===== src/rtl/e3_mux_7seg_driver.sv =====
// Time-multiplexed 7-segment driver for an N_DIG-digit Excess-3 number.
// Double-buffered input, leading-zero blanking and sticky invalid-code flag.
module e3_mux_7seg_driver #(
    parameter int N_DIG    = 4,
    parameter int PRESCALE = 4
) (
    input  logic               clk,
    input  logic               rst,
    input  logic               en,
    input  logic               load,
    input  logic [4*N_DIG-1:0] e3_number,
    input  logic               blank_lz,
    input  logic               err_clr,
    output logic [7:0]         seg,
    output logic [N_DIG-1:0]   an,
    output logic               frame_done,
    output logic               err
);

    localparam int PW = (PRESCALE > 1) ? $clog2(PRESCALE) : 1;
    localparam int IW = (N_DIG > 1) ? $clog2(N_DIG) : 1;
    localparam logic [PW-1:0]      P_LAST    = PW'(PRESCALE - 1);
    localparam logic [IW-1:0]      I_LAST    = IW'(N_DIG - 1);
    localparam logic [4*N_DIG-1:0] ALL_ZEROS = {N_DIG{4'h3}};

    logic [PW-1:0]      p_q, p_d;
    logic [IW-1:0]      i_q, i_d;
    logic [4*N_DIG-1:0] stage_q, stage_d;
    logic [4*N_DIG-1:0] act_q, act_d;
    logic [7:0]         seg_q, seg_d;
    logic [N_DIG-1:0]   an_q, an_d;
    logic               fd_q, fd_d;
    logic               err_q, err_d;

    logic               boundary;
    logic [3:0]         cur_code;
    logic               cur_blank;
    logic               cur_invalid;
    logic [N_DIG-1:0]   lz;

    function automatic logic [7:0] e3_pattern(input logic [3:0] code);
        case (code)
            4'd3:    e3_pattern = 8'h3F;
            4'd4:    e3_pattern = 8'h06;
            4'd5:    e3_pattern = 8'h5B;
            4'd6:    e3_pattern = 8'h4F;
            4'd7:    e3_pattern = 8'h66;
            4'd8:    e3_pattern = 8'h6D;
            4'd9:    e3_pattern = 8'h7D;
            4'd10:   e3_pattern = 8'h07;
            4'd11:   e3_pattern = 8'h7F;
            4'd12:   e3_pattern = 8'h6F;
            default: e3_pattern = 8'h40;
        endcase
    endfunction

    assign boundary = en && (p_q == P_LAST) && (i_q == I_LAST);

    always_comb begin
        p_d = p_q;
        i_d = i_q;
        if (en) begin
            if (p_q == P_LAST) begin
                p_d = '0;
                i_d = (i_q == I_LAST) ? '0 : i_q + 1'b1;
            end else begin
                p_d = p_q + 1'b1;
            end
        end
    end

    // A load in the boundary cycle bypasses staging so no stale frame is shown.
    always_comb begin
        stage_d = load ? e3_number : stage_q;
        act_d   = act_q;
        if (boundary) begin
            act_d = load ? e3_number : stage_q;
        end
    end

    // Zero-run scanned from the most significant digit; digit 0 is never part of it.
    always_comb begin
        logic        run;
        int unsigned k;
        run       = 1'b1;
        k         = 0;
        lz        = '0;
        cur_code  = 4'h3;
        cur_blank = 1'b0;
        an_d      = '0;
        for (int unsigned j = 0; j < N_DIG; j++) begin
            k     = N_DIG - 1 - j;
            run   = run && (act_q[4*k +: 4] == 4'h3);
            lz[k] = run && (k != 0);
        end
        for (int unsigned m = 0; m < N_DIG; m++) begin
            an_d[m] = en && (i_q == IW'(m));
            if (i_q == IW'(m)) begin
                cur_code  = act_q[4*m +: 4];
                cur_blank = blank_lz && lz[m];
            end
        end
    end

    assign cur_invalid = (cur_code < 4'd3) || (cur_code > 4'd12);

    always_comb begin
        seg_d = '0;
        if (en && !cur_blank) begin
            seg_d = e3_pattern(cur_code);
        end
        fd_d  = boundary;
        err_d = err_q;
        if (en && !cur_blank && cur_invalid) begin
            err_d = 1'b1;
        end else if (err_clr) begin
            err_d = 1'b0;
        end
    end

    always_ff @(posedge clk or posedge rst) begin
        if (rst) begin
            p_q     <= '0;
            i_q     <= '0;
            stage_q <= ALL_ZEROS;
            act_q   <= ALL_ZEROS;
            seg_q   <= '0;
            an_q    <= '0;
            fd_q    <= 1'b0;
            err_q   <= 1'b0;
        end else begin
            p_q     <= p_d;
            i_q     <= i_d;
            stage_q <= stage_d;
            act_q   <= act_d;
            seg_q   <= seg_d;
            an_q    <= an_d;
            fd_q    <= fd_d;
            err_q   <= err_d;
        end
    end

    assign seg        = seg_q;
    assign an         = an_q;
    assign frame_done = fd_q;
    assign err        = err_q;

endmodule


===== config.mk =====
export PLATFORM = asap7
export DESIGN_NAME = e3_mux_7seg_driver
export DESIGN_NICKNAME = d
export VERILOG_FILES = /design/src/rtl/e3_mux_7seg_driver.sv
export SDC_FILE = /design/constraint.sdc
export NUM_CORES = 1
export LEC_CHECK = 0
export BUFFER_PORTS_ARGS = -buffer_cell BUFx2_ASAP7_75t_R
export CAP_MARGIN = 20
export CORE_MARGIN = 1.2
export CORE_UTILIZATION = 56
export CORNER = WC
export CTS_BUF_LIST = BUFx8_ASAP7_75t_R BUFx16f_ASAP7_75t_R
export DETAILED_ROUTE_END_ITERATION = 8
export GPL_ROUTABILITY_DRIVEN = 0
export PLACE_DENSITY = 0.85
export SLEW_MARGIN = 20
export SYNTH_ARGS = -nofsm -noshare
export SYNTH_HDL_FRONTEND = slang
export SYNTH_SLANG_ARGS = --single-unit

===== constraint.sdc =====
# times in ps, capacitances in fF
create_clock -name clk -period 490 [get_ports clk]
set_input_delay 24.5 -clock clk [delete_from_list [all_inputs] [get_ports clk]]
set_output_delay 24.5 -clock clk [all_outputs]
set_load 1 [all_outputs]

===== asap7_excerpts/config.mk =====
# Excerpt of asap7/config.mk
# A value set with ?= is a default, which the design's own settings replace.
export DONT_USE_CELLS          = *x1p*_ASAP7* *xp*_ASAP7*
export DONT_USE_CELLS          += SDF* ICG*
export IO_PLACER_H             ?= M4
export IO_PLACER_V             ?= M5
export MIN_ROUTING_LAYER       ?= M2
export MIN_CLK_ROUTING_LAYER   ?= M4
export MAX_ROUTING_LAYER       ?= M7

===== asap7_excerpts/tech.lef =====
# Excerpt of asap7/lef/asap7_tech_1x_201209.lef
LAYER M1
  TYPE ROUTING ;
  DIRECTION VERTICAL ;
  PITCH 0.036 ;
  WIDTH 0.018 ;
END M1
LAYER M2
  TYPE ROUTING ;
  DIRECTION HORIZONTAL ;
  WIDTH 0.018 ;
  PITCH 0.045 0.036 ;
END M2
LAYER M3
  TYPE ROUTING ;
  DIRECTION VERTICAL ;
  PITCH 0.036 ;
  WIDTH 0.018 ;
END M3
LAYER M4
  TYPE ROUTING ;
  DIRECTION HORIZONTAL ;
  PITCH 0.048 ;
  WIDTH 0.024 ;
END M4
LAYER M5
  TYPE ROUTING ;
  DIRECTION VERTICAL ;
  PITCH 0.048 ;
  WIDTH 0.024 ;
END M5
LAYER M6
  TYPE ROUTING ;
  DIRECTION HORIZONTAL ;
  PITCH 0.064 ;
  WIDTH 0.032 ;
END M6
LAYER M7
  TYPE ROUTING ;
  DIRECTION VERTICAL ;
  PITCH 0.064 ;
  WIDTH 0.032 ;
  TYPE ROUTING ;
  DIRECTION VERTICAL ;
END M7
# Excerpt of asap7/lef/asap7sc7p5t_28_R_1x_220121a.lef
SITE asap7sc7p5t
  CLASS CORE ;
  SIZE 0.054 BY 0.270 ;
END asap7sc7p5t

===== asap7_excerpts/setRC.tcl =====
# Excerpt of asap7/setRC.tcl
# Resistance in kohm and capacitance in fF, per um of wire. Final timing uses extracted values instead.
set_layer_rc -layer M2 -resistance 4.62311E-02 -capacitance 1.84542E-01
set_layer_rc -layer M3 -resistance 3.63251E-02 -capacitance 1.53955E-01
set_layer_rc -layer M4 -resistance 2.03083E-02 -capacitance 1.89434E-01
set_layer_rc -layer M5 -resistance 1.93005E-02 -capacitance 1.71593E-01
set_layer_rc -layer M6 -resistance 1.18619E-02 -capacitance 1.76146E-01
set_layer_rc -layer M7 -resistance 1.25311E-02 -capacitance 1.47030E-01
set_wire_rc -signal -resistance 3.23151E-02 -capacitance 1.73323E-01
set_wire_rc -clock -resistance 5.13971E-02 -capacitance 1.44549E-01

===== asap7_excerpts/cells.lib =====
/* Parts of the Liberty data used for synthesis and timing (excerpt, values as in the source).
   Cells: for some kinds of gate, the type with the most total area after synthesis (run 1). It also
   covers part of the worst setup path after synthesis (run 1). Delay tables are given for some arcs
   of that path. Further tables are examples, with their first few index points only. Units and
   nominal conditions, the same in each file, are given once. Everything else is left out. */
/* asap7/lib/NLDM/asap7sc7p5t_AO_RVT_SS_nldm_211120.lib.gz */
library (asap7sc7p5t_AO_RVT_SS_nldm_211120) {
  delay_model : table_lookup;
  capacitive_load_unit (1,ff);
  leakage_power_unit : "1pW";
  time_unit : "1ps";
  voltage_unit : "1V";
  nom_temperature : 100;
  nom_voltage : 0.63;
  operating_conditions (PVT_0P63V_100C) {
    process : 1;
    temperature : 100;
    voltage : 0.63;
  }
  cell (AO21x1_ASAP7_75t_R) {
    area : 0.08748;
    leakage_power () {
      value : 1595.57;
    }
    pin (Y) {
      direction : output;
      function : "(A1 * A2) + (B)";
      max_capacitance : 46.08;
    }
    pin (A1) {
      direction : input;
      capacitance : 0.514506;
    }
    pin (A2) {
      direction : input;
      capacitance : 0.528252;
    }
    pin (B) {
      direction : input;
      capacitance : 0.529141;
    }
  }
}
/* asap7/lib/NLDM/asap7sc7p5t_INVBUF_RVT_SS_nldm_220122.lib.gz */
library (asap7sc7p5t_INVBUF_RVT_SS_nldm_211120) {
  lu_table_template (delay_template_7x7_x1) {
    variable_1 : input_net_transition;
    variable_2 : total_output_net_capacitance;
  }
  cell (BUFx12f_ASAP7_75t_R) {
    area : 0.26244;
    pin (Y) {
      direction : output;
      function : "A";
      max_capacitance : 368.64;
      timing () {
        related_pin : "A";
        timing_sense : positive_unate;
        timing_type : combinational;
        cell_fall (delay_template_7x7_x1) {
          index_1 ("5, 10, 20, 40, 80, 160, 320");
          index_2 ("5.76, 11.52, 23.04, 46.08, 92.16, 184.32, 368.64");
          values ( \
            "23.6918, 27.183, 32.9669, 43.2012, 62.624, 100.929, 177.244", \
            "25.4986, 28.969, 34.8363, 45.0602, 64.4995, 102.77, 179.099", \
            "29.0593, 32.5401, 38.3437, 48.5893, 68.0338, 106.332, 182.655", \
            "35.9052, 39.4659, 45.3064, 55.5714, 74.96, 113.255, 189.539", \
            "45.8674, 49.6192, 55.7432, 66.1975, 85.6424, 123.823, 200.111", \
            "59.0847, 63.2252, 69.7302, 80.5908, 100.303, 138.447, 214.637", \
            "76.0352, 80.6907, 87.8992, 99.342, 119.361, 157.613, 233.772" \
          );
        }
      }
    }
    pin (A) {
      direction : input;
      capacitance : 2.17579;
    }
  }
}
/* asap7/lib/NLDM/asap7sc7p5t_OA_RVT_SS_nldm_211120.lib.gz */
library (asap7sc7p5t_OA_RVT_SS_nldm_211120) {
  cell (OA21x2_ASAP7_75t_R) {
    area : 0.10206;
    leakage_power () {
      value : 2495.68;
    }
    pin (Y) {
      direction : output;
      function : "(A1 * B) + (A2 * B)";
      max_capacitance : 92.16;
    }
    pin (A1) {
      direction : input;
      capacitance : 0.513005;
    }
    pin (A2) {
      direction : input;
      capacitance : 0.542924;
    }
    pin (B) {
      direction : input;
      capacitance : 0.531608;
    }
  }
}
/* asap7/lib/NLDM/asap7sc7p5t_SEQ_RVT_SS_nldm_220123.lib */
library (asap7sc7p5t_SEQ_RVT_SS_nldm_220123) {
  lu_table_template (delay_template_7x7) {
    variable_1 : input_net_transition;
    variable_2 : total_output_net_capacitance;
  }
  power_lut_template (passive_power_template_7x1) {
    variable_1 : input_transition_time;
  }
  cell (DFFASRHQNx1_ASAP7_75t_R) {
    area : 0.37908;
    leakage_power () {
      value : 4004.39;
    }
    pin (QN) {
      direction : output;
      function : "IQN";
      max_capacitance : 46.08;
      timing () {
        related_pin : "CLK";
        timing_sense : non_unate;
        timing_type : rising_edge;
        cell_fall (delay_template_7x7) {
          index_1 ("5, 10, 20, 40, 80, 160, 320");
          index_2 ("0.72, 1.44, 2.88, 5.76, 11.52, 23.04, 46.08");
          values ( \
            "80.3453, 89.6984, 103.894, 124.444, 157.11, 215.258, 327.35", \
            "82.1774, 91.5516, 105.75, 126.286, 158.988, 217.08, 329.112", \
            "85.879, 95.2297, 109.433, 129.978, 162.66, 220.817, 332.963", \
            "92.7843, 102.134, 116.347, 136.878, 169.595, 227.733, 339.94", \
            "103.8, 113.186, 127.4, 147.952, 180.674, 238.76, 350.848", \
            "119.48, 128.851, 143.06, 163.615, 196.357, 254.443, 366.515", \
            "141.763, 151.05, 165.217, 185.76, 218.484, 276.574, 388.898" \
          );
        }
      }
    }
    pin (CLK) {
      direction : input;
      capacitance : 0.433982;
      internal_power () {
        when : "(!D * !RESETN * !SETN * !QN)";
        rise_power (passive_power_template_7x1) {
          index_1 ("5, 10");
          values ( \
            "0.212268, 0.210696" \
          );
        }
      }
    }
    pin (D) {
      direction : input;
      capacitance : 0.527811;
    }
    pin (RESETN) {
      direction : input;
      capacitance : 0.704025;
    }
    pin (SETN) {
      direction : input;
      capacitance : 1.02641;
    }
    ff (IQN,IQNN) {
      clear : "!SETN";
      clocked_on : "CLK";
      next_state : "!D";
      preset : "!RESETN";
    }
  }
}
/* asap7/lib/NLDM/asap7sc7p5t_SIMPLE_RVT_SS_nldm_211120.lib.gz */
library (asap7sc7p5t_SIMPLE_RVT_SS_nldm_211120) {
  lu_table_template (delay_template_7x7_x1) {
    variable_1 : input_net_transition;
    variable_2 : total_output_net_capacitance;
  }
  cell (NOR2x1_ASAP7_75t_R) {
    area : 0.08748;
    leakage_power () {
      value : 1352.53;
    }
    pin (Y) {
      direction : output;
      function : "(!A * !B)";
      max_capacitance : 46.08;
    }
    pin (A) {
      direction : input;
      capacitance : 0.940205;
    }
    pin (B) {
      direction : input;
      capacitance : 0.955654;
    }
  }
  cell (OR2x2_ASAP7_75t_R) {
    area : 0.08748;
    pin (Y) {
      direction : output;
      function : "(A) + (B)";
      max_capacitance : 92.16;
      timing () {
        related_pin : "B";
        timing_sense : positive_unate;
        timing_type : combinational;
        cell_fall (delay_template_7x7_x1) {
          index_1 ("5, 10, 20, 40, 80, 160, 320");
          index_2 ("1.44, 2.88, 5.76, 11.52, 23.04, 46.08, 92.16");
          values ( \
            "34.7275, 39.9326, 48.5445, 63.5951, 92.0088, 148.013, 259.644", \
            "35.9717, 41.1937, 49.8034, 64.8681, 93.2879, 149.302, 260.933", \
            "38.7949, 44.0292, 52.6406, 67.7275, 96.1593, 152.161, 263.814", \
            "45.0362, 50.2291, 58.7949, 73.7992, 102.232, 158.231, 269.898", \
            "54.9314, 60.3567, 69.2034, 84.3822, 112.741, 168.696, 280.325", \
            "68.0099, 73.7412, 82.8681, 98.4139, 127.151, 182.829, 294.345", \
            "84.452, 90.7767, 100.509, 116.217, 145.016, 201.208, 313.146" \
          );
        }
      }
    }
    pin (A) {
      direction : input;
      capacitance : 0.473034;
    }
    pin (B) {
      direction : input;
      capacitance : 0.486821;
    }
  }
}

# [Use of the excerpt's cells after synthesis (run 1)]
[synth_cells_by_type] cell_type="DFFASRHQNx1" n=49 total_area_um2=18.575
[synth_cells_by_type] cell_type="OA21x2" n=22 total_area_um2=2.245
[synth_cells_by_type] cell_type="NOR2x1" n=19 total_area_um2=1.662
[synth_cells_by_type] cell_type="AO21x1" n=16 total_area_um2=1.400
[synth_cells_by_type] cell_type="BUFx12f" n=2 total_area_um2=0.525
[synth_cells_by_type] cell_type="OR2x2" n=3 total_area_um2=0.262
[synth_cells_by_type] cell_type="types not in the excerpt (27)" n=125 total_area_um2=12.568
[synth_cells_by_type] cell_type="total" n=236 total_area_um2=37.237

# [Worst setup path after synthesis (run 1), arc by arc]
# Ideal clock, no wire load.
[synth_launch] path_type="reg2reg" launch_clk_at_ps=0.0
[synth_path_arcs] cell_type="DFFASRHQNx1" pins="CLK -> QN" edge_in_out="rise -> fall" input_transition_ps=0.0 fanout=1 load_cap_fF=1.12 arc_delay_ps=83.7 out_arrival_ps=83.7
[synth_path_arcs] cell_type="BUFx6f" pins="A -> Y" edge_in_out="fall -> fall" input_transition_ps=40.5 fanout=9 load_cap_fF=7.77 arc_delay_ps=41.2 out_arrival_ps=124.8
[synth_path_arcs] cell_type="BUFx12f" pins="A -> Y" edge_in_out="fall -> fall" input_transition_ps=20.8 fanout=10 load_cap_fF=5.29 arc_delay_ps=29.1 out_arrival_ps=153.9
[synth_path_arcs] cell_type="OR4x1" pins="D -> Y" edge_in_out="fall -> fall" input_transition_ps=12.4 fanout=8 load_cap_fF=4.33 arc_delay_ps=83.1 out_arrival_ps=237.1
[synth_path_arcs] cell_type="OR2x2" pins="B -> Y" edge_in_out="fall -> fall" input_transition_ps=58.2 fanout=3 load_cap_fF=2.20 arc_delay_ps=52.4 out_arrival_ps=289.4
[synth_path_arcs] cell_type="BUFx3" pins="A -> Y" edge_in_out="fall -> fall" input_transition_ps=22.5 fanout=10 load_cap_fF=9.28 arc_delay_ps=46.1 out_arrival_ps=335.5
[synth_path_arcs] cell_type="NAND2x1" pins="B -> Y" edge_in_out="fall -> rise" input_transition_ps=37.7 fanout=1 load_cap_fF=0.53 arc_delay_ps=20.9 out_arrival_ps=356.4
[synth_path_arcs] cell_type="OA21x2" pins="B -> Y" edge_in_out="rise -> rise" input_transition_ps=30.9 fanout=1 load_cap_fF=0.53 arc_delay_ps=34.3 out_arrival_ps=390.6
[synth_capture] arrival_time_ps=390.6 required_ps=455.8 setup_slack_ps=65.2

==> impl_results.md, run 1 <==
* Status: completed
* Slew Viols, Final at 0
* M3 wire length at 318 um
* Pin count of the biggest net entering global routing at 32
* ANT nets after route at 0
* Vias per cell at 6.16
* Via count at roughly 2400
* Crit end category: register
* Core region area at ~63 um2
* Fmax at ~2200 MHz
* Drt initial violations at 38
* YS warnings at 1
* Pre-CTS setup slack at between 40 and 50 ps
* Layout Cells excl Fill at around 390
* Async set-reset flop share out of synthesis at between 90% and 100%
* CTS Root Cell: BUFx8
* Clock-pin slew on the worst setup and hold paths at about 27 ps
* Io pins at 36
* Area post-placement at approximately 42 um2
* Syn avg cell area at 0.158 um2
* Largest delay share family, worst path: simple AND/OR/NAND/NOR gates
* RSZ-0062 raised after global routing: no
* Maximum VDD drop at just over 0.003 V
* Most common cell after layout, fill and taps aside: BUFx2
* CP required at roughly 530 ps
* Synthesis-stage register bit count at a little under 50
* Classification of the worst-slack hold path: input port to asynchronous set/reset pin
* # port buffers at 34
* Worst Skew at about 4.2 ps
* Crit-path cells: BUFx2 > OR4x1 > OR2x2 > INVx2 > OA21x2
* Worst Setup Slack, final at a little over 40 ps
* Global-route wire length before repair at about 1000 um
* TritonCTS clock tree: done
* Number of max-cap violations at 0
* Seq/Total Area, Yosys at 49.9%
* Grt total ovfl at 0
* Die Wd at between 10 and 15 um
* Final Hold Viols at 0
* H-Tree Depth at 2
* Max FO, Critical Path at 21
* Clock tree buffer depth at 2
* Lkg Pwr at about 380 nW
* Rows at 29
* Critical path type: register to register
* Skew-Pair Late Insertion Delay at 70 ps
* Count of cell types in the netlist at 33
* Cell count after synthesis at roughly 240
* Design Area, Final at around 44 um2
* M2 wire length at ~210 um
* Clock sinks at slightly below 50
* Drt drc at 0
* M4 wire len at 40 um
* Detailed-route wire length at ~600 um
* CTS Buf Count at 5
* Sum Neg Setup Slack at 0 ps
* Top FF cell, synth: DFFASRHQNx1
* Total GRT Usage at 7.15%
* Slowest CP cell: DFFASRHQNx1
* Area growth, synth to finish at 19.4%
* Inst Count DP at roughly 370
* Routed length per placed instance at about 1.5 um
* Drt pass-1 iters at 4
* Commonest cells after routing, fill and taps aside: 57 x BUFx2, 49 x DFFASRHQNx1, 49 x TIEHIx1
* Slew HR at roughly 28%
* Initial core utilization at between 50% and 60%
* Worst Path Buf+Inv at 2
* Worst Path Arrival at approximately 500 ps
* Number of inserted diodes at 0
* Share of cells above drive strength 1 at 37.8%
* Critical path launch point type: register
* Vias in the first global route at around 2300
* Die footprint at 111 um2
* Die Span Y at 10.6 um
* Synthesized area at roughly 37 um2
* Period utilization at between 90% and 100%
* Setup Viol. Count Final at 0
* Crit-path max cell delay at 101 ps
* NumNets Final at ~350
* Slew @ Worst Pin at 229 ps
* Fill count at around 320
* Power per standard cell area at 10000 mW/mm2
* Crit path time final at about 450 ps
* Dpl hpwl at 444 um
==> sequential cells by signal, indices dropped and copies added, names as in the netlist <==
register	cells
seg	7
i_q	2
p_q	2
an	4
stage_q	16
err	1
frame_done	1
act_q	16
==> cells by family after synthesis <==
| kind of cell | share of synthesized area (%) |
|---|---|
| AOI/OAI and AO/OA | 23.2 |
| xor gates and xnor gates | 1.72 |
| buffers and inverters | 8.61 |
| DFF | 49.9 |
| other | 0.235 |
| and+or+nand+nor | 16.4 |
==> cell usage after synthesis, types with 2 or more instances <==
| library cell | number | area share (%) |
|---|---|---|
| OA21x2 | 22 | 6.0 |
| OAI22x1 | 2 | 0.78 |
| BUFx6f | 3 | 1.2 |
| AOI21x1 | 3 | 0.94 |
| DFFASRHQNx1 | 49 | 50 |
| INVx1 | 24 | 2.8 |
| OA31x2 | 3 | 1.8 |
| XNOR2x2 | 4 | 1.7 |
| AND2x2 | 8 | 1.9 |
| OR3x1 | 7 | 1.6 |
| BUFx2 | 8 | 1.6 |
| AOI22x1 | 2 | 0.78 |
| AO21x1 | 16 | 3.8 |
| AOI211x1 | 4 | 1.9 |
| INVx2 | 2 | 0.31 |
| NAND2x1 | 15 | 3.5 |
| BUFx3 | 3 | 0.70 |
| OR4x1 | 7 | 1.9 |
| OA211x2 | 11 | 3.4 |
| NOR2x1 | 19 | 4.5 |
| AND3x1 | 5 | 1.2 |
| BUFx12f | 2 | 1.4 |
| AO211x2 | 5 | 3.1 |
| OR2x2 | 3 | 0.70 |
==> layer usage <==
| metal | vias up | track usage (%) | part of all wire (%) |
|---|---|---|---|
| M1 | 932 | - | - |
| M2 | 1325 | 14.6 | 35 |
| M3 | 123 | 15.3 | 53 |
| M4 | 28 | 2.14 | 6.7 |
| M5 | 0 | 2.71 | 4.5 |
| M6 | 0 | 0 | 0 |
| M7 | - | 0 | 0 |
==> per-stage QoR <==
stage / power [mW] / hold WS, ps / util (%)
6_report: 0.445 / 9.04 / 70.1
5_1_grt: 0.464 / 9.52 / 70.1
4_1_cts: 0.446 / 8.80 / 70.1
3_5_place_dp: 0.385 / 63.4 / 66.3
3_3_place_gp: 0.380 / 64.0 / 66.3
2_1_floorplan: 0.377 / 25.1 / -
==> report_power, final <==
part / total, mW / switching (mW) / internal, mW
combinational: 0.236 / 0.114 / 0.122
clock: 0.0597 / 0.0304 / 0.0293
sequential: 0.150 / 0.0214 / 0.128
total: 0.445 / 0.165 / 0.279
==> area by class of cell <==
type / count / area, um2 / area share (%)
Sequential cell: 49 / 18.6 / 41.8
Multi-Input combinational cell: 141 / 15.4 / 34.6
Timing Repair Buffer: 58 / 4.24 / 9.54
Tie cell: 50 / 2.19 / 4.92
Tap cell: 58 / 1.69 / 3.80
Inverter: 27 / 1.30 / 2.92
Clock buffer: 5 / 0.875 / 1.97
Clock inverter: 3 / 0.219 / 0.492
==> worst paths after layout <==
| check | from | endpoint | slack [ps] | depth (start not counted) |
|---|---|---|---|---|
| worst max-delay path | i_q[0] | act_q[11] | 40 | 5 |
| worst min-delay path | rst | stage_q[11] | 9 | 2 |
| worst max register to register | i_q[0] | act_q[11] | 40 | 5 |
| worst min register to register | stage_q[13] | stage_q[13] | 97 | 2 |
| max in group asynchronous | rst | p_q[1] | 340 | 3 |
| min in group clk | err_clr | err | 11 | 4 |
==> worst register-to-register path, delay by kind of cell, from the launching register on <==
family                 cells  stage delay [ps]
AO/OA/AOI/OAI              1               44
buffers and inverters      2              122
flip-flops                 1              101
AND/OR/NAND/NOR            2              156
==> timing repair <==
| item | in CTS | in global routing |
|---|---|---|
| resized for setup | 0 | 0 |
| setup buffers | 0 | 0 |
| hold buffers | 18 | 0 |
| hold endpoints to repair | 21 | 0 |
(Power assumes the default switching activity.)
==> run 2, diff against run 1 <==
- CORE_MARGIN: 1.2 -> 1
- CORE_UTILIZATION: 56 -> 55
- PLACE_DENSITY: 0.85 -> 0.84
==> run 2 against run 1 <==
- the run now ends with negative hold slack unresolved
- clock skew is 0.41 ps higher
- critical path depth is 1 higher
- setup slack better by 12 ps
- critical endpoint is now seg[4]
- largest power group unchanged
==> impl_results.md, run 2 (same netlist as run 1, synthesis figures left out) <==
* Status: finished, violations left
* Failing checks: negative hold slack
* Most common cell after layout, fill and taps aside: BUFx2
* Worst Path Arrival at roughly 480 ps
* Post-CTS setup buffers at 0
* RSZ-0062 raised after global routing: no
* Area growth, synth to finish at 19.6%
* Io pins at 36
* Share of cells above drive strength 1 at 37.8%
* Max FO, Critical Path at 13
* Initial core utilization at between 50% and 60%
* Multi-input gate area at 15.4 um2
* Design Area, Final at approximately 45 um2
* Number of max-cap violations at 0
* Setup Viol. Count Final at 0
* Pin count of the biggest net entering global routing at 32
* Crit end category: register
* Die Span Y at about 10 um
* Detailed-route wire length at between 500 and 600 um
* Rows at 30
* Fmax at approximately 2300 MHz
* Total GRT Usage at under 10%
* Drt drc at 0
* Slew Viols, Final at 0
* Clock tree buffer depth at 2
* Vias per cell at roughly 6.2
* Period utilization at approximately nine tenths
* Routed length per placed instance at 1.50 um
* Power per standard cell area at 10000 mW/mm2
* Grt total ovfl at 0
* CTS Buf Count at 5
* Commonest cells after routing, fill and taps aside: 53 x BUFx2, 49 x DFFASRHQNx1, 49 x TIEHIx1
* Sum Neg Setup Slack at 0 ps
* Flop2flop setup slack at 52 ps
* Clock-pin slew on the worst setup and hold paths at 26 ps
* Skew-Pair Late Insertion Delay at around 70 ps
* H-Tree Depth at 2
* Clock sinks at a little under 50
* Overall power at between 400 and 500 uW
* Lkg Pwr at between 300 and 400 nW
* Slew @ Worst Pin at roughly 200 ps
* Die Wd at 10.2 um
* Number of inserted diodes at 0
* Post-CTS Hold Buffers at 18
* Dpl hpwl at approximately 440 um
* Die footprint at between 100 and 150 um2
* ANT nets after route at 0
* Maximum VDD drop at approximately 0.0032 V
* # resized after CTS at 0
* CTS Root Cell: BUFx8
* Worst Setup Slack, final at 52.2 ps
* # port buffers at 34
* CP required at between 500 and 600 ps
* Vias in the first global route at between 2000 and 2500
* Via count at ~2400
* Slew HR at a little over a third
* Classification of the worst-slack hold path: input port to asynchronous set/reset pin
* NumNets Final at about 350
* Crit path time final at 438 ps
* Drt pass-1 iters at 2
* Hold WS at -0.341 ps
* TritonCTS clock tree: done
* Critical path type: register to register
* Seq. cell area at 18.6 um2
* Critical path launch point type: register
* Pre-CTS setup slack at between 50 and 60 ps
* Final Hold Viols at 1
* Fill count at 313
* Core region area at between 60 and 70 um2
* Drt initial violations at 29
* Worst Skew at 4.63 ps
* Global-route wire length before repair at approximately 980 um
* Area post-placement at between 40 and 50 um2
run 2: worst paths after layout:
check	startpoint	endpoint	depth (start not counted)
max	i_q[0]	seg[4]	6
min	rst	act_q[11]	2
max reg2reg	i_q[0]	seg[4]	6
min reg2reg	stage_q[13]	stage_q[13]	2
max in group asynchronous	rst	stage_q[4]	3
min in group clk	e3_number[9]	stage_q[9]	3
run 2: critical path, cell delays in order (launching register included):
cell and delay (ps):
DFFASRHQNx1 118, BUFx6f 51, NAND2x1 16, OA211x2 68
OR4x1 71, XNOR2x2 48, AND3x1 36
run 2: through the flow:
| stage | instances | util [%] |
|---|---|---|
| after detailed placement | 365 | 63.8 |
| after CTS | 391 | 67.4 |
| after floorplan | 284 | - |
| final | 391 | 67.4 |
| after global placement | 365 | 63.8 |
| after global routing | 391 | 67.4 |
run 2: report_power, final:
part | internal (mW) | switching, mW | leakage (nW) | total [mW]
Clock | 0.0289 | 0.0294 | 19.3 | 0.0583
Sequential | 0.128 | 0.0210 | 118 | 0.149
Combinational | 0.124 | 0.115 | 244 | 0.239
run 2: final cells by class:
class / instances / share of cell area [%]
multi-input combinational: 141 / 34.5
sequential: 49 / 41.7
inverter: 27 / 2.91
clock buffer: 5 / 1.96
clock inverter: 3 / 0.458
timing repair buffer: 56 / 9.59
tap: 60 / 3.93
tie: 50 / 4.91
run 2: layer usage:
| metal | wire length (um) | track usage (%) | vias up |
|---|---|---|---|
| M1 | - | - | 928 |
| M2 | 204 | 14.9 | 1351 |
| M3 | 306 | 15.7 | 135 |
| M4 | 49 | 2.16 | 29 |
| M5 | 26 | 2.71 | 0 |
| M6 | 0 | 0 | 0 |
| M7 | 0 | 0 | - |
==> run 3, diff against run 2 <==
- ABC_AREA: not set -> 1
- PLACE_DENSITY: 0.84 -> 0.78
- RECOVER_POWER: not set -> 25
==> run 3 against run 2 <==
- the flow finishes with violations (max-slew violations)
- highest routed layer unchanged
- die area shrank 2.4%
- synthesized area shrank 3.0%
- setup slack lost 28 ps
- combinational power shrank 3%
- total power grew 1.6%
- critical path depth grew 2
==> impl_results.md, run 3 <==
* Status: finished, violations left
* Failing checks: max-slew violations
* Share of cells above drive strength 1 at 23.8%
* Clock tree buffer depth at 2
* Top post-synthesis cells by count: 51 x NOR2x1, 49 x DFFASRHQNx1, 37 x AO21x1
* NumNets Final at 370
* Power per standard cell area at around 10000 mW/mm2
* Dpl hpwl at between 400 and 500 um
* Via count at ~2200
* RSZ-0062 raised after global routing: no
* Pin count of the biggest net entering global routing at 34
* M3 wire length at roughly 280 um
* YS warnings at 1
* Synth top area cells: DFFASRHQNx1 51%, NOR2x1 12%, AO21x1 9.0%
* Lkg Pwr at between 300 and 400 nW
* Syn avg cell area at 0.147 um2
* Most numerous cell in the Yosys netlist: NOR2x1
* Io pins at 36
* H-Tree Depth at 2
* Synthesized area at 36.1 um2
* Commonest cells after routing, fill and taps aside: 55 x BUFx2, 51 x NOR2x1, 49 x DFFASRHQNx1, 49 x TIEHIx1, 37 x AO21x1
* Drt initial violations at 64
* Drt drc at 0
* CTS Root Cell: BUFx8
* Top FF cell, synth: DFFASRHQNx1
* Grt total ovfl at 0
* Classification of the worst-slack hold path: input port to register
* Skew-Pair Late Insertion Delay at approximately 70 ps
* Count of cell types in the netlist at 25
* Number of inserted diodes at 0
* Fmax at approximately 2100 MHz
* Cell count after synthesis at approximately 250
* Worst Skew at ~3.9 ps
* M4 wire len at ~53 um
* M2 wire length at roughly 210 um
* TritonCTS clock tree: done
* Vias per cell at between 5 and 6
* Async set-reset flop share out of synthesis at between 90% and 100%
* Slowest CP cell: DFFASRHQNx1
* Critical path type: register to register
* Seq. cell area at around 19 um2
* Vias in the first global route at around 2300
* Layout Cells excl Fill at roughly 400
* Clock sinks at slightly below 50
* Clock-pin slew on the worst setup and hold paths at about 28 ps
* Post-CTS setup buffers at 0
* Worst Path Buf+Inv at 1
* Slew Viols, Final at 29
* Largest delay share family, worst path: simple AND/OR/NAND/NOR gates
* Setup Viol. Count Final at 0
* CTS Buf Count at 5
* Initial core utilization at a little under three fifths
* Drt pass-1 iters at 4
* Routed length per placed instance at approximately 1.4 um
* Detailed-route wire length at 557 um
* ANT nets after route at 0
* CP required at 531 ps
* Crit-path cells: BUFx2 > NOR2x2 > AND2x2 > AOI21x1 > OAI21x1 > NAND2x2 > NAND2x1 > OAI21x1
* # port buffers at 34
* Pre-CTS setup slack at 24.3 ps
* Max FO, Critical Path at 7
* Die Wd at approximately 10 um
* Critical path launch point type: register
* Worst Setup Slack, final at 24.3 ps
* Maximum VDD drop at 0.00310 V
* Crit path time final at roughly 470 ps
* Crit-path max cell delay at about 98 ps
* Slew HR at -23.1%
* Total GRT Usage at between 7 and 8%
* Die Span Y at 10.1 um
* Multi-input gate area at between 10 and 15 um2
* Inst Count DP at between 300 and 400
* Slew @ Worst Pin at a little under 400 ps
* Final Hold Viols at 0
* Synthesis-stage register bit count at 49
* Die footprint at 102 um2
* Core region area at 63.0 um2
* Post-synth top area share at 51.4%
* Worst Path Arrival at 506 ps
* Number of max-cap violations at 0
* Rows at 29
* Area leader, netlist: DFFASRHQNx1
* Global-route wire length before repair at 994 um
* Period utilization at around 95%
* Fill count at 337
* Crit end category: register
* Most common cell after layout, fill and taps aside: BUFx2
* Area growth, synth to finish at 22.9%
* Most frequent CP cell: OAI21x1
* Sum Neg Setup Slack at 0 ps
* Seq/Total Area, Yosys at between 50% and 60%
## run 3: layout make-up
cell class | instances | area share [%]
clock buffers | 6 | 2.36
clock inverters | 2 | 0.493
inverters | 32 | 3.35
multi-input cells | 153 | 33.6
flip-flops and latches | 49 | 41.8
well taps | 58 | 3.81
tie cells | 50 | 4.93
repair buffers | 57 | 9.62
## run 3: cell families (layout without fill, tap and decap cells)
group | Yosys count | after routing | synth area share, %
XOR/XNOR | 3 | 3 | 1.33
other | 2 | 50 | 0.242
flip-flops | 49 | 49 | 51.4
buffers and inverters | 41 | 97 | 7.02
AND/OR/NAND/NOR | 95 | 95 | 25.2
AO/OA/AOI/OAI | 55 | 55 | 14.8
## run 3: path summary, 6_finish.rpt
| check | cells past startpoint | to | slack (ps) | from |
|---|---|---|---|---|
| max in group asynchronous | 3 | act_q[8] | 233 | rst |
| worst max register to register | 8 | err | 24 | i_q[1] |
| worst min-delay path | 4 | err | 8 | err_clr |
| worst min register to register | 2 | stage_q[13] | 104 | stage_q[13] |
| min in group asynchronous | 2 | stage_q[15] | 59 | rst |
| worst max-delay path | 8 | err | 24 | i_q[1] |
## run 3: where the power goes
part	internal [mW]	switching [mW]	total (mW)
registers	0.129	0.0265	0.156
clock network	0.0349	0.0320	0.0669
logic	0.0971	0.133	0.231
## run 3: worst reg2reg max path, delay by kind of cell, from the launching register on
kind | cells | stage delay, ps
AND/OR/NAND/NOR | 4 | 150
AO/OA/AOI/OAI | 3 | 131
flip-flops | 1 | 98
buffers and inverters | 1 | 57
## run 3: layer usage
metal / up-vias / GRT usage (%) / share of wire (%)
M7: - / 0 / 0
M6: 0 / 0 / 0
M5: 0 / 2.20 / 3.4
M4: 19 / 2.92 / 9.5
M3: 113 / 14.7 / 50
M2: 1188 / 16.9 / 37
M1: 919 / - / -
## run 3: stage by stage
stage	util, %	power [mW]	hold slack, ps	area [um2]
after CTS	70.5	0.454	3.45	44.4
after global placement	66.4	0.384	61.3	41.8
after detailed placement	66.4	0.386	62.0	41.8
after floorplan	-	0.363	26.2	38.2
after global routing	70.5	0.473	8.27	44.4
final	70.5	0.453	7.76	44.4
## run 3: timing repair
action | CTS | global route
endpoints found under the hold margin | 20 | 0
hold buffers | 18 | 0
gates resized for setup | 0 | 0
setup endpoints to repair | 0 | 2
